`config.mk`:
```
export PLATFORM = asap7
export DESIGN_NAME = fec_decode_arbiter
export DESIGN_NICKNAME = d
export VERILOG_FILES = /design/src/rtl/fec_decode_arbiter.sv
export SDC_FILE = /design/constraint.sdc
export NUM_CORES = 1
export LEC_CHECK = 0
export BUFFER_PORTS_ARGS = -buffer_cell BUFx2_ASAP7_75t_R
export CORE_MARGIN = 1.5
export CORE_UTILIZATION = 40
export CORNER = TC
export DETAILED_ROUTE_END_ITERATION = 6
export GPL_ROUTABILITY_DRIVEN = 0
export PLACE_DENSITY = 0.71
export SLEW_MARGIN = 20
export SYNTH_ARGS = -nofsm -noshare
export SYNTH_HDL_FRONTEND = slang
export SYNTH_SLANG_ARGS = --single-unit
```
`constraint.sdc`:
```
# times in ps, capacitances in fF
create_clock -name clk -period 340 [get_ports clk]
set_input_delay 68 -clock clk [delete_from_list [all_inputs] [get_ports clk]]
set_output_delay 68 -clock clk [all_outputs]
set_load 2 [all_outputs]
```
`src/rtl/fec_decode_arbiter.sv`:
```
// ============================================================================
// Module  : fec_decode_arbiter
// Desc    : Round-robin sharing of one SECDED decoder between N_REQ lanes.
//           Optional WAIT abort on silent decoder: define FEC_ARB_TIMEOUT_EN.
// Rev     : 1.0  initial release
// ============================================================================
`default_nettype none

module fec_decode_arbiter #(
    parameter int N_REQ   = 4,
    parameter int TIMEOUT = 15
) (
    input  logic                 clk,
    input  logic                 rst_n,
    input  logic                 en,
    input  logic [N_REQ-1:0]     req,
    input  logic [16*N_REQ-1:0]  data_in,
    output logic [N_REQ-1:0]     ack,
    output logic [7:0]           data_out,
    output logic                 rsp_timeout,
    output logic                 busy,
    output logic                 dec_en,
    output logic                 dec_req,
    output logic [15:0]          dec_data,
    input  logic                 dec_ack,
    input  logic [7:0]           dec_data_out
);

    localparam int IDX_W = (N_REQ > 1) ? $clog2(N_REQ) : 1;

    generate
        if (N_REQ < 2 || N_REQ > 8 || TIMEOUT < 1) begin : g_bad_params
            $error("fec_decode_arbiter: N_REQ must be 2..8 and TIMEOUT >= 1");
        end
    endgenerate

    typedef enum logic [1:0] {
        S_IDLE  = 2'd0,
        S_ISSUE = 2'd1,
        S_WAIT  = 2'd2,
        S_RESP  = 2'd3
    } state_t;

    state_t             r_state, w_state_nx;
    logic [IDX_W-1:0]   r_ptr, w_ptr_nx;
    logic [IDX_W-1:0]   r_grant, w_grant_nx;
    logic [15:0]        r_dec_data, w_dec_data_nx;
    logic               r_dec_en, w_dec_en_nx;
    logic               r_dec_req, w_dec_req_nx;
    logic [N_REQ-1:0]   r_ack, w_ack_nx;
    logic [7:0]         r_data_out, w_data_out_nx;
    logic               r_busy;
    logic               w_timeout_nx;
    logic               w_abort;

    // Round-robin pick: first request above the pointer, else lowest overall.
    logic               w_hi_found, w_lo_found;
    logic [IDX_W-1:0]   w_hi, w_lo, w_sel;
    logic [15:0]        w_sel_word;

    always_comb begin
        w_hi_found = 1'b0;
        w_lo_found = 1'b0;
        w_hi       = '0;
        w_lo       = '0;
        for (int i = N_REQ - 1; i >= 0; i--) begin
            if (req[i]) begin
                w_lo_found = 1'b1;
                w_lo       = IDX_W'(i);
                if (IDX_W'(i) > r_ptr) begin
                    w_hi_found = 1'b1;
                    w_hi       = IDX_W'(i);
                end
            end
        end
        w_sel      = w_hi_found ? w_hi : w_lo;
        w_sel_word = '0;
        for (int i = 0; i < N_REQ; i++) begin
            if (w_sel == IDX_W'(i)) begin
                w_sel_word = data_in[16*i +: 16];
            end
        end
    end

`ifdef FEC_ARB_TIMEOUT_EN
    localparam int CNT_W = $clog2(TIMEOUT + 1);

    logic [CNT_W-1:0] r_wait_cnt;
    logic             r_rsp_timeout;

    assign w_abort = (r_wait_cnt == CNT_W'(TIMEOUT - 1));

    always_ff @(posedge clk or negedge rst_n) begin
        if (!rst_n) begin
            r_wait_cnt    <= '0;
            r_rsp_timeout <= 1'b0;
        end else begin
            if (r_state == S_ISSUE) begin
                r_wait_cnt <= '0;
            end else if (r_state == S_WAIT) begin
                r_wait_cnt <= r_wait_cnt + CNT_W'(1);
            end
            r_rsp_timeout <= w_timeout_nx;
        end
    end

    assign rsp_timeout = r_rsp_timeout;
`else
    assign w_abort     = 1'b0;
    assign rsp_timeout = 1'b0;
`endif

    always_comb begin
        w_state_nx    = r_state;
        w_ptr_nx      = r_ptr;
        w_grant_nx    = r_grant;
        w_dec_data_nx = r_dec_data;
        w_dec_en_nx   = 1'b0;
        w_dec_req_nx  = 1'b0;
        w_ack_nx      = '0;
        w_data_out_nx = '0;
        w_timeout_nx  = 1'b0;
        case (r_state)
            S_IDLE: begin
                if (en && w_lo_found) begin
                    w_state_nx    = S_ISSUE;
                    w_grant_nx    = w_sel;
                    w_dec_data_nx = w_sel_word;
                    w_dec_en_nx   = 1'b1;
                    w_dec_req_nx  = 1'b1;
                end
            end
            S_ISSUE: begin
                w_state_nx   = S_WAIT;
                w_dec_en_nx  = 1'b1;
                w_dec_req_nx = 1'b1;
            end
            S_WAIT: begin
                w_dec_en_nx  = 1'b1;
                w_dec_req_nx = 1'b1;
                if (dec_ack || w_abort) begin
                    w_state_nx    = S_RESP;
                    w_ptr_nx      = r_grant;
                    w_dec_en_nx   = 1'b0;
                    w_dec_req_nx  = 1'b0;
                    w_data_out_nx = dec_ack ? dec_data_out : 8'h00;
                    w_timeout_nx  = ~dec_ack;
                    for (int i = 0; i < N_REQ; i++) begin
                        w_ack_nx[i] = (r_grant == IDX_W'(i));
                    end
                end
            end
            S_RESP: begin
                w_state_nx = S_IDLE;
            end
            default: begin
                w_state_nx = S_IDLE;
            end
        endcase
    end

    always_ff @(posedge clk or negedge rst_n) begin
        if (!rst_n) begin
            r_state    <= S_IDLE;
            r_ptr      <= IDX_W'(N_REQ - 1);
            r_grant    <= '0;
            r_dec_data <= '0;
            r_dec_en   <= 1'b0;
            r_dec_req  <= 1'b0;
            r_ack      <= '0;
            r_data_out <= '0;
            r_busy     <= 1'b0;
        end else begin
            r_state    <= w_state_nx;
            r_ptr      <= w_ptr_nx;
            r_grant    <= w_grant_nx;
            r_dec_data <= w_dec_data_nx;
            r_dec_en   <= w_dec_en_nx;
            r_dec_req  <= w_dec_req_nx;
            r_ack      <= w_ack_nx;
            r_data_out <= w_data_out_nx;
            r_busy     <= (w_state_nx != S_IDLE);
        end
    end

    assign ack      = r_ack;
    assign data_out = r_data_out;
    assign busy     = r_busy;
    assign dec_en   = r_dec_en;
    assign dec_req  = r_dec_req;
    assign dec_data = r_dec_data;

endmodule

`default_nettype wire
```
==> flow_metrics.py, run 1 <==
metrics = {
    "cts": {
        "cts_tree": "built",
        "cts_htree_levels": 2,
        "cts_resized": 0,
        "numCtsBuffers": 5,
        "path_clk_slew_ps": 39,
        "cts.sinks": 36,
        "cts_root_buf": "BUFx2",
        "postCtsSetupRepairBufs": 0,
        "clk_path_buf_depth": 2,
        "hold_buffers": 0,
        "insertion_delay_ps": 53,
    },
    "yosys": {
        "yosysSeqAreaShare": 0.425,
        "synth_seq_cells": 36,
        "synth_top_cell_by_area": "DFFASRHQNx1",
        "avgSynthCellArea_sq_um": 0.141,
        "synth_warnings": 1,
        "synth_top_area_frac": 0.425,
        "synth_area_leaders": "DFFASRHQNx1 43%, NAND2x1 8.2%, AOI221x1 6.4%, AND2x2 5.4%, INVx1 5.2%",
        "syn_area_sq_um": 32.1,
        "synthDistinctLibCells": 27,
        "synthCells": 228,
    },
    "sta": {
        "fin_crit_sh": 0.833,
        "worstMarginPinSlew_ps": 164,
        "fin_worst_skew_ps": 4.99,
        "slew-limit-headroom": 0.489,
        "post-route-min-period_ps": 283,
        "whs_ps": 24.3,
        "timing.setup.tns_ps": 0,
        "hold_viol": 0,
        "drv_slew": 0,
        "fmax_ghz": 3.53,
        "rsz0062_at_grt": "no",
        "setup_viol": 0,
    },
    "setup_path": {
        "arrival_ps": 317,
        "critPathBufInv": 2,
        "cp-end-kind": "register",
        "crit_family": "compound AO/OA/AOI/OAI gates",
        "required_ps": 374,
        "cp_slowest_cell": "DFFASRHQNx1",
        "crit_top_cell": "BUFx3",
        "worstPathCellList": "BUFx3 > AOI21x1 > AO221x2 > BUFx3 > NAND2x1 > AO21x1 > AOI22x1",
        "r2r-start": "r_ptr[1]$_DFFE_PN1P_",
        "critical_path_class": "reg2reg",
        "crit_fanout": 9,
        "critPathMaxStageDelay_ps": 68,
        "worstSetupStartpoint": "r_ptr[1]$_DFFE_PN1P_",
        "start_kind": "register",
    },
    "global_route": {
        "grt_pass1_wl_um": 1220,
        "grt_pass1_vias": 2581,
        "grtUsageTotal": 0.0675,
        "grt_max_degree": 37,
        "globalRouteOverflowTotal": 0,
    },
    "cells_and_area": {
        "drive_above_1_share": 0.476,
        "syn2layout_area_growth_pct": 34.8,
        "finalNetCount": 449,
        "diodes": 0,
    },
    "power_and_ir_drop": {
        "irDropWorstVdd_v": 0.00368,
        "power_leakage_nw": 28.3,
        "power.density_nw_per_um2": 15400,
    },
    "detailed_routing": {
        "dr.pass1.iters": 3,
        "drc": 0,
        "wire_per_inst_um": 1.88,
        "wirelength_um": 815,
        "drtAntennaViolNets": 0,
        "vias_per_cell": 6.16,
        "num_vias": 2674,
        "drtIter0Drc": 97,
    },
    "floorplanning": {
        "num_rows": 32,
        "die_w_um": 12.0,
        "start_util": 0.417,
        "die-area_sq_um": 143,
        "core_sq_um": 77.0,
        "die_h_um": 12.0,
        "pin_count": 112,
    },
    "hold_path": {
        "worstHoldStart": "dec_data_out[4]",
        "hold_class": "in2reg",
    },
    "outcome": {
        "status": "complete, no violations",
    },
    "placement": {
        "io_buffers": 110,
        "dpl.hpwl_um": 663,
    },
    "job": {
        "drv_cap": 0,
    },
}
[layout make-up]
cell class                      count  area [sq um]
Clock inverter                      2         0.160
Multi-Input combinational cell    135          15.1
Sequential cell                    36          13.6
Tap cell                           64          1.87
Fill cell                         441          33.7
Tie cell                           37          1.62
Timing Repair Buffer              116          8.60
Clock buffer                        6         0.569
Inverter                           38          1.66
[synthesized netlist by cell type (all sizes together)]
master and instances:
NAND3 1, AOI22 8, TIEHI 1, NOR2 1, AO221 3, AO32 8, AO21 14, AND3 7
OR2 3, DFFASRHQN 36, AOI221 10, OA211 1, OAI21 1, TIELO 1, AO222 8, AND2 20
BUF 17, OA21 16, INV 38, OAI22 1, XOR2 1, AOI21 2, NAND2 30
[cell usage in the layout, fill, tap and decap left out, drive strengths merged]
cell       count
BUF          122
INV           40
DFFASRHQN     36
TIEHI         36
NAND2         30
AND2          20
OA21          16
AO21          14
AOI221        10
AO32           8
AO222          8
AOI22          8
AND3           7
OR2            3
AO221          3
AOI21          2
XOR2           1
OA211          1
NAND3          1
NOR2           1
OAI21          1
OAI22          1
TIELO          1
[power breakdown]
| group | leakage, nW | switching (mW) | total (mW) | internal (mW) |
|---|---|---|---|---|
| clock | 0.827 | 0.0449 | 0.0749 | 0.0299 |
| sequential | 6.21 | 0.0392 | 0.225 | 0.186 |
| combinational | 21.3 | 0.188 | 0.366 | 0.178 |
| total | 28.3 | 0.272 | 0.666 | 0.393 |
[registers in the layout (all words and copies together) (netlist names)]
register and flops:
dec_req 1, ack 4, dec_data 16, busy 1, r_ptr 2, r_grant 2, r_state 2, data_out 8
[cells by family after synthesis]
group                     count (synthesis)  synth area share
AOI/OAI and AO/OA                        72             0.296
xor gates and xnor gates                  1           0.00500
buffers and inverters                    55             0.100
DFF                                      36             0.425
other                                     2           0.00272
and+or+nand+nor                          62             0.171
[path summary, 6_finish.rpt]
kind                                                 to  slack, ps  cells past startpoint
worst max-delay path            dec_data[9]$_DFFE_PN0P_         57                      7
worst min-delay path              data_out[4]$_DFF_PN0_         24                      2
worst max register to register  dec_data[9]$_DFFE_PN0P_         57                      7
worst min register to register  dec_data[1]$_DFFE_PN0P_         55                      1
max in group asynchronous          r_ptr[1]$_DFFE_PN1P_        228                      1
min in group asynchronous       dec_data[8]$_DFFE_PN0P_         36                      1
[worst register-to-register path, delay by kind of cell, from the launching register on]
family          cells  stage delay (ps)
compound gates      4              114
flops               1               68
buf+inv             2               66
simple gates        1               16
[routing by layer]
metal | global-route usage | wire length, um
M2 | 0.141 | 285
M3 | 0.126 | 343
M4 | 0.0229 | 81
M5 | 0.0442 | 104
M6 | 0 | 0
M7 | 0 | 0
[per-stage QoR]
| stage | setup WS [ps] | instances | util | total power, mW | instance area (sq um) |
|---|---|---|---|---|---|
| 2_1_floorplan | 46.2 | 263 | - | 0.513 | 33.6 |
| 3_3_place_gp | 26.3 | 426 | 0.553 | 0.594 | 42.5 |
| 3_5_place_dp | 21.8 | 426 | 0.553 | 0.598 | 42.5 |
| 4_1_cts | 58.6 | 434 | 0.562 | 0.669 | 43.3 |
| 5_1_grt | 45.7 | 434 | 0.562 | 0.692 | 43.3 |
| 6_report | 56.8 | 434 | 0.562 | 0.666 | 43.3 |
Power figures use the tool's default switching activity.
==> run 2: changes to the inputs <==
- ABC_AREA: unset -> 1
- PLACE_DENSITY: 0.71 -> 0.69
- clock period: 340 -> 270 ps (I/O delays scaled with it)
==> flow_metrics.py, run 2 <==
metrics = {
    "outcome": {
        "status": "finished, violations left",
        "violations": "setup timing",
    },
    "global_route": {
        "grt_pass1_wl_um": 1440,
        "grt_use_m4": 0.0275,
        "gr-max-usage-layer": "M3",
        "grt_max_degree": 16,
        "grtUsageTotal": 0.0664,
        "use_m2": 0.130,
        "grtUsagem3": 0.136,
        "grt_pass1_vias": 3074,
        "globalRouteOverflowTotal": 0,
    },
    "yosys": {
        "synth_warnings": 1,
        "synth_comb_area_leader": "simple AND/OR/NAND/NOR gates",
        "yosysMostFrequentCell": "INVx1",
        "synthXorXnorAreaFrac": 0.00396,
        "async_flop_share": 1.00,
        "synth_top_cell_by_area": "DFFASRHQNx1",
        "yosys.area_share.simple": 0.367,
        "synth_area_leaders": "DFFASRHQNx1 34%, NOR2x1 8.2%, INVx1 7.8%, NAND3x1 7.5%, AOI21x1 7.5%",
        "synth_fa_ha_area_frac": 0,
        "synth_compound_area_frac": 0.132,
        "yosysSeqAreaShare": 0.337,
        "synth_top_flop_cell": "DFFASRHQNx1",
        "syn_area_sq_um": 40.5,
        "avgSynthCellArea_sq_um": 0.131,
        "synth_seq_cells": 36,
        "yosys-top-cells-count": "72 x INVx1, 38 x NOR2x1, 36 x DFFASRHQNx1",
        "synth_top_area_frac": 0.337,
        "synthDistinctLibCells": 25,
        "synthCells": 310,
    },
    "detailed_routing": {
        "drtAntennaViolNets": 0,
        "dr.pass1.iters": 3,
        "wirelength_um": 905,
        "vias_per_cell": 5.45,
        "drc": 0,
        "num_vias": 3017,
        "drtIter0Drc": 28,
        "wire_per_inst_um": 1.63,
    },
    "cts": {
        "cts_tree": "built",
        "cts_root_buf": "BUFx2",
        "cts_htree_levels": 2,
        "clk_path_buf_depth": 2,
        "path_clk_slew_ps": 37,
        "cts.sinks": 36,
        "insertion_delay_ps": 54,
        "numCtsBuffers": 5,
    },
    "sta": {
        "post-route-min-period_ps": 281,
        "slew-limit-headroom": 0.758,
        "worstMarginPinSlew_ps": 77.3,
        "fmax_ghz": 3.56,
        "setup_ws_ps": -10.9,
        "fin_crit_sh": 1.04,
        "rsz0062_at_grt": "yes",
        "hold_viol": 0,
        "setup_viol": 15,
        "drv_slew": 0,
        "whs_ps": 8.65,
        "fin_worst_skew_ps": 5.21,
    },
    "cells_and_area": {
        "finalNetCount": 561,
        "diodes": 0,
        "multi_input_area_sq_um": 21.4,
        "instances_no_fill": 554,
        "drive_above_1_share": 0.405,
        "final_common_cell": "BUFx2",
        "fill_cells": 560,
        "mostFrequentLayoutCells": "116 x BUFx2, 71 x INVx1, 36 x NOR2x1, 36 x DFFASRHQNx1, 36 x TIEHIx1",
        "seq_area_sq_um": 13.6,
        "post-route-cell-area_sq_um": 55.3,
        "largest_reg_flops": 16,
        "syn2layout_area_growth_pct": 36.6,
    },
    "floorplanning": {
        "num_rows": 36,
        "die_w_um": 13.1,
        "core_sq_um": 97.6,
        "die-area_sq_um": 170,
        "pin_count": 112,
        "start_util": 0.414,
        "die_h_um": 13.1,
    },
    "setup_path": {
        "r2r_cells": 8,
        "crit_top_cell": "BUFx6f",
        "critical_path_class": "reg2reg",
        "required_ps": 306,
        "r2r-start": "r_ptr[0]$_DFFE_PN1P_",
        "arrival_ps": 317,
        "cp_slowest_cell": "DFFASRHQNx1",
        "cp-end-kind": "register",
        "r2r_end": "dec_data[0]$_DFFE_PN0P_",
        "crit_fanout": 10,
        "critPathMaxStageDelay_ps": 84,
        "start_kind": "register",
        "worstPathCellList": "NAND3x1 > NAND2x1 > OAI21x1 > BUFx6f > BUFx6f > AND3x1 > NOR2x1 > AOI21x1",
        "reg2reg_slack_ps": -11,
    },
    "power_and_ir_drop": {
        "irDropWorstVdd_v": 0.00597,
        "power.density_nw_per_um2": 18800,
        "power_leakage_nw": 38.0,
    },
    "hold_path": {
        "worstHoldStart": "dec_data_out[2]",
        "holdPathStages": 2,
        "hold_end": "data_out[2]$_DFF_PN0_",
        "hold_class": "in2reg",
    },
    "job": {
        "drv_cap": 0,
    },
    "placement": {
        "dpl_worst_slack_ps": -9.25,
        "dpl_cell_area_sq_um": 52.3,
        "dpl.hpwl_um": 777,
        "io_buffers": 110,
        "dp.cells": 537,
    },
}
-- run 2: final cells by class --
type                    count  area share
flip-flops and latches     36       0.247
inverters                  75      0.0609
multi-input cells         179       0.388
repair buffers            147       0.221
clock inverters             1     0.00185
clock buffers               7      0.0140
tie cells                  37      0.0293
well taps                  72      0.0380
-- run 2: logic make-up (layout without fill, tap and decap cells) --
logic type / Yosys count / count (layout)
other cells: 2 / 37
buf+inv: 93 / 230
xor+xnor: 1 / 1
simple gates: 129 / 129
flops: 36 / 36
compound gates: 49 / 49
-- run 2: critical path: cells and delay by family, from the launching register on --
kind,cells,cell delay (ps)
compound gates,2,36
flops,1,84
buf+inv,2,51
simple gates,4,89
-- run 2: worst max-delay path by stage --
stage | start | end | slack, ps | depth (start not counted)
after floorplan | r_ptr[0]$_DFFE_PN1P_ | dec_data[11]$_DFFE_PN0P_ | 2 | 7
after global placement | req[2] | dec_data[14]$_DFFE_PN0P_ | -8 | 9
after detailed placement | req[2] | dec_data[2]$_DFFE_PN0P_ | -9 | 9
after CTS | r_ptr[0]$_DFFE_PN1P_ | dec_data[0]$_DFFE_PN0P_ | -11 | 8
after global routing | r_ptr[0]$_DFFE_PN1P_ | dec_data[3]$_DFFE_PN0P_ | -22 | 9
final | r_ptr[0]$_DFFE_PN1P_ | dec_data[0]$_DFFE_PN0P_ | -11 | 8
-- run 2: layer usage --
metal,part of all wire,wire length (um),vias up
M1,-,-,1245
M2,0.35,315,1536
M3,0.49,440,170
M4,0.093,84,66
M5,0.071,64,0
M6,0,0,0
M7,0,0,-
-- run 2: stage by stage --
step,TNS [ps],power [mW],utilization
final,-108,1.04,0.566
after global routing,-278,1.09,0.566
after CTS,-129,1.03,0.559
after detailed placement,-117,0.890,0.535
after global placement,-68.7,0.885,0.535
after floorplan,0,0.770,-
-- run 2: where the power goes --
| group | total [mW] | internal, mW | switching (mW) | leakage [nW] |
|---|---|---|---|---|
| logic | 0.665 | 0.292 | 0.374 | 30.8 |
| clock network | 0.109 | 0.0522 | 0.0573 | 1.08 |
| registers | 0.265 | 0.233 | 0.0322 | 6.12 |
-- run 2: timing repair --
item / in CTS / in global routing
endpoints found under the setup margin: 16 / 17
pin swaps: 13 / 21
hold buffers: 1 / 0
hold endpoints to repair: 2 / 0
resized for setup: 10 / 4
setup buffers: 4 / 4
==> run 3: changes to the inputs <==
- MAX_ROUTING_LAYER: unset -> M5
==> flow_metrics.py, run 3 (synthesis gave the netlist of run 2 again) <==
metrics = {
    "setup_path": {
        "required_ps": 305,
        "start_kind": "register",
        "reg2reg_slack_ps": -11,
        "crit_fanout": 10,
        "cp-end-kind": "register",
        "arrival_ps": 316,
        "critical_path_class": "reg2reg",
    },
    "cells_and_area": {
        "seq_area_sq_um": 13.6,
        "post-route-cell-area_sq_um": 55.2,
        "mostFrequentLayoutCells": "116 x BUFx2, 71 x INVx1, 36 x NOR2x1, 36 x DFFASRHQNx1, 36 x TIEHIx1",
        "syn2layout_area_growth_pct": 36.3,
        "finalNetCount": 558,
        "largest_reg_flops": 16,
        "diodes": 0,
        "final_common_cell": "BUFx2",
        "instances_no_fill": 551,
        "fill_cells": 546,
        "multi_input_area_sq_um": 21.5,
        "drive_above_1_share": 0.399,
    },
    "global_route": {
        "grt_max_degree": 16,
        "globalRouteOverflowTotal": 0,
        "grt_pass1_vias": 3098,
        "grtUsageTotal": 0.0858,
        "grt_pass1_wl_um": 1440,
    },
    "outcome": {
        "status": "finished, violations left",
        "violations": "setup timing",
    },
    "placement": {
        "dp.cells": 537,
        "dpl_worst_slack_ps": -9.69,
        "io_buffers": 110,
        "dpl.hpwl_um": 771,
        "dpl_cell_area_sq_um": 52.3,
    },
    "floorplanning": {
        "core_sq_um": 97.6,
        "die-area_sq_um": 170,
        "num_rows": 36,
        "die_w_um": 13.1,
        "die_h_um": 13.1,
        "pin_count": 112,
        "start_util": 0.414,
    },
    "sta": {
        "slew-limit-headroom": 0.753,
        "whs_ps": 9.26,
        "timing.setup.tns_ps": -119,
        "fin_crit_sh": 1.04,
        "setup_viol": 15,
        "setup_ws_ps": -10.6,
        "fmax_ghz": 3.56,
        "post-route-min-period_ps": 281,
        "fin_worst_skew_ps": 6.15,
        "rsz0062_at_grt": "yes",
        "drv_slew": 0,
        "hold_viol": 0,
        "worstMarginPinSlew_ps": 79.2,
    },
    "power_and_ir_drop": {
        "clock_power_share": 0.106,
        "seqPwrFrac": 0.256,
        "power.internal_mw": 0.574,
        "power_leakage_nw": 38.0,
        "p_sw_mw": 0.461,
        "power.density_nw_per_um2": 18800,
        "irDropWorstVdd_v": 0.00642,
        "power_frac_comb": 0.638,
        "p_sw_frac": 0.445,
    },
    "cts": {
        "cts_root_buf": "BUFx2",
        "numCtsBuffers": 5,
        "insertion_delay_ps": 54,
        "cts_tree": "built",
        "cts.sinks": 36,
        "clk_path_buf_depth": 2,
        "path_clk_slew_ps": 37,
        "cts_htree_levels": 2,
    },
    "detailed_routing": {
        "drtIter0Drc": 43,
        "drtAntennaViolNets": 0,
        "dr.pass1.iters": 3,
        "wire_per_inst_um": 1.63,
        "num_vias": 2949,
        "wirelength_um": 899,
        "vias_per_cell": 5.35,
        "drc": 0,
    },
    "hold_path": {
        "hold_class": "in2reg",
    },
    "job": {
        "drv_cap": 0,
    },
}
## run 3: metal layers
layer,share of wire,wire [um],track usage,vias to the layer above
M1,-,-,-,1240
M2,0.37,331,0.135,1491
M3,0.48,428,0.132,157
M4,0.079,71,0.0223,61
M5,0.075,67,0.0334,0
M6,0,0,-,0
M7,0,0,-,-
## run 3: worst paths after layout
kind | startpoint | endpoint | cells past startpoint
max in group asynchronous | rst_n | ack[0]$_DFF_PN0_ | 3
hold / removal | dec_data_out[6] | data_out[6]$_DFF_PN0_ | 2
hold reg to reg | r_grant[1]$_DFFE_PN0P_ | ack[1]$_DFF_PN0_ | 1
setup reg to reg | r_ptr[1]$_DFFE_PN1P_ | dec_data[0]$_DFFE_PN0P_ | 8
min in group asynchronous | rst_n | dec_data[3]$_DFFE_PN0P_ | 2
setup / recovery | r_ptr[1]$_DFFE_PN1P_ | dec_data[0]$_DFFE_PN0P_ | 8
## run 3: what timing repair did
action                     4_1_cts  5_1_grt
setup endpoints to repair       16       16
pin swaps                       10       18
resized for setup               10        7
hold buffers                     1        0
hold endpoints to repair         4        0
setup buffers                    3        2
## run 3: power groups by stage
| stage | Sequential, mW | Clock (mW) | Combinational (mW) |
|---|---|---|---|
| final | 0.265 | 0.110 | 0.660 |
| after global routing | 0.269 | 0.115 | 0.696 |
| after CTS | 0.266 | 0.111 | 0.649 |
| after detailed placement | 0.271 | 0 | 0.618 |
| after global placement | 0.270 | 0 | 0.614 |
| after floorplan | 0.268 | 0 | 0.502 |
## run 3: through the flow
step                utilization  total power [mW]
finish                    0.565              1.03
global route              0.565              1.08
CTS                       0.557              1.03
detailed placement        0.535             0.890
global placement          0.535             0.885
floorplan                     -             0.770
## run 3: cell type report
class,instances,area share
Clock buffer,7,0.0140
Clock inverter,1,0.00185
Inverter,75,0.0613
Multi-Input combinational cell,179,0.390
Sequential cell,36,0.247
Tap cell,72,0.0381
Tie cell,37,0.0293
Timing Repair Buffer,144,0.218
## run 3: worst max-delay path, cell delays in order, from the launching register on
cell and delay (ps):
DFFASRHQNx1 84, OAI21x1 33, NAND2x1 14, OAI21x1 23, BUFx6f 29, BUFx6f 23, AND3x1 26, NOR2x1 14
AOI21x1 12
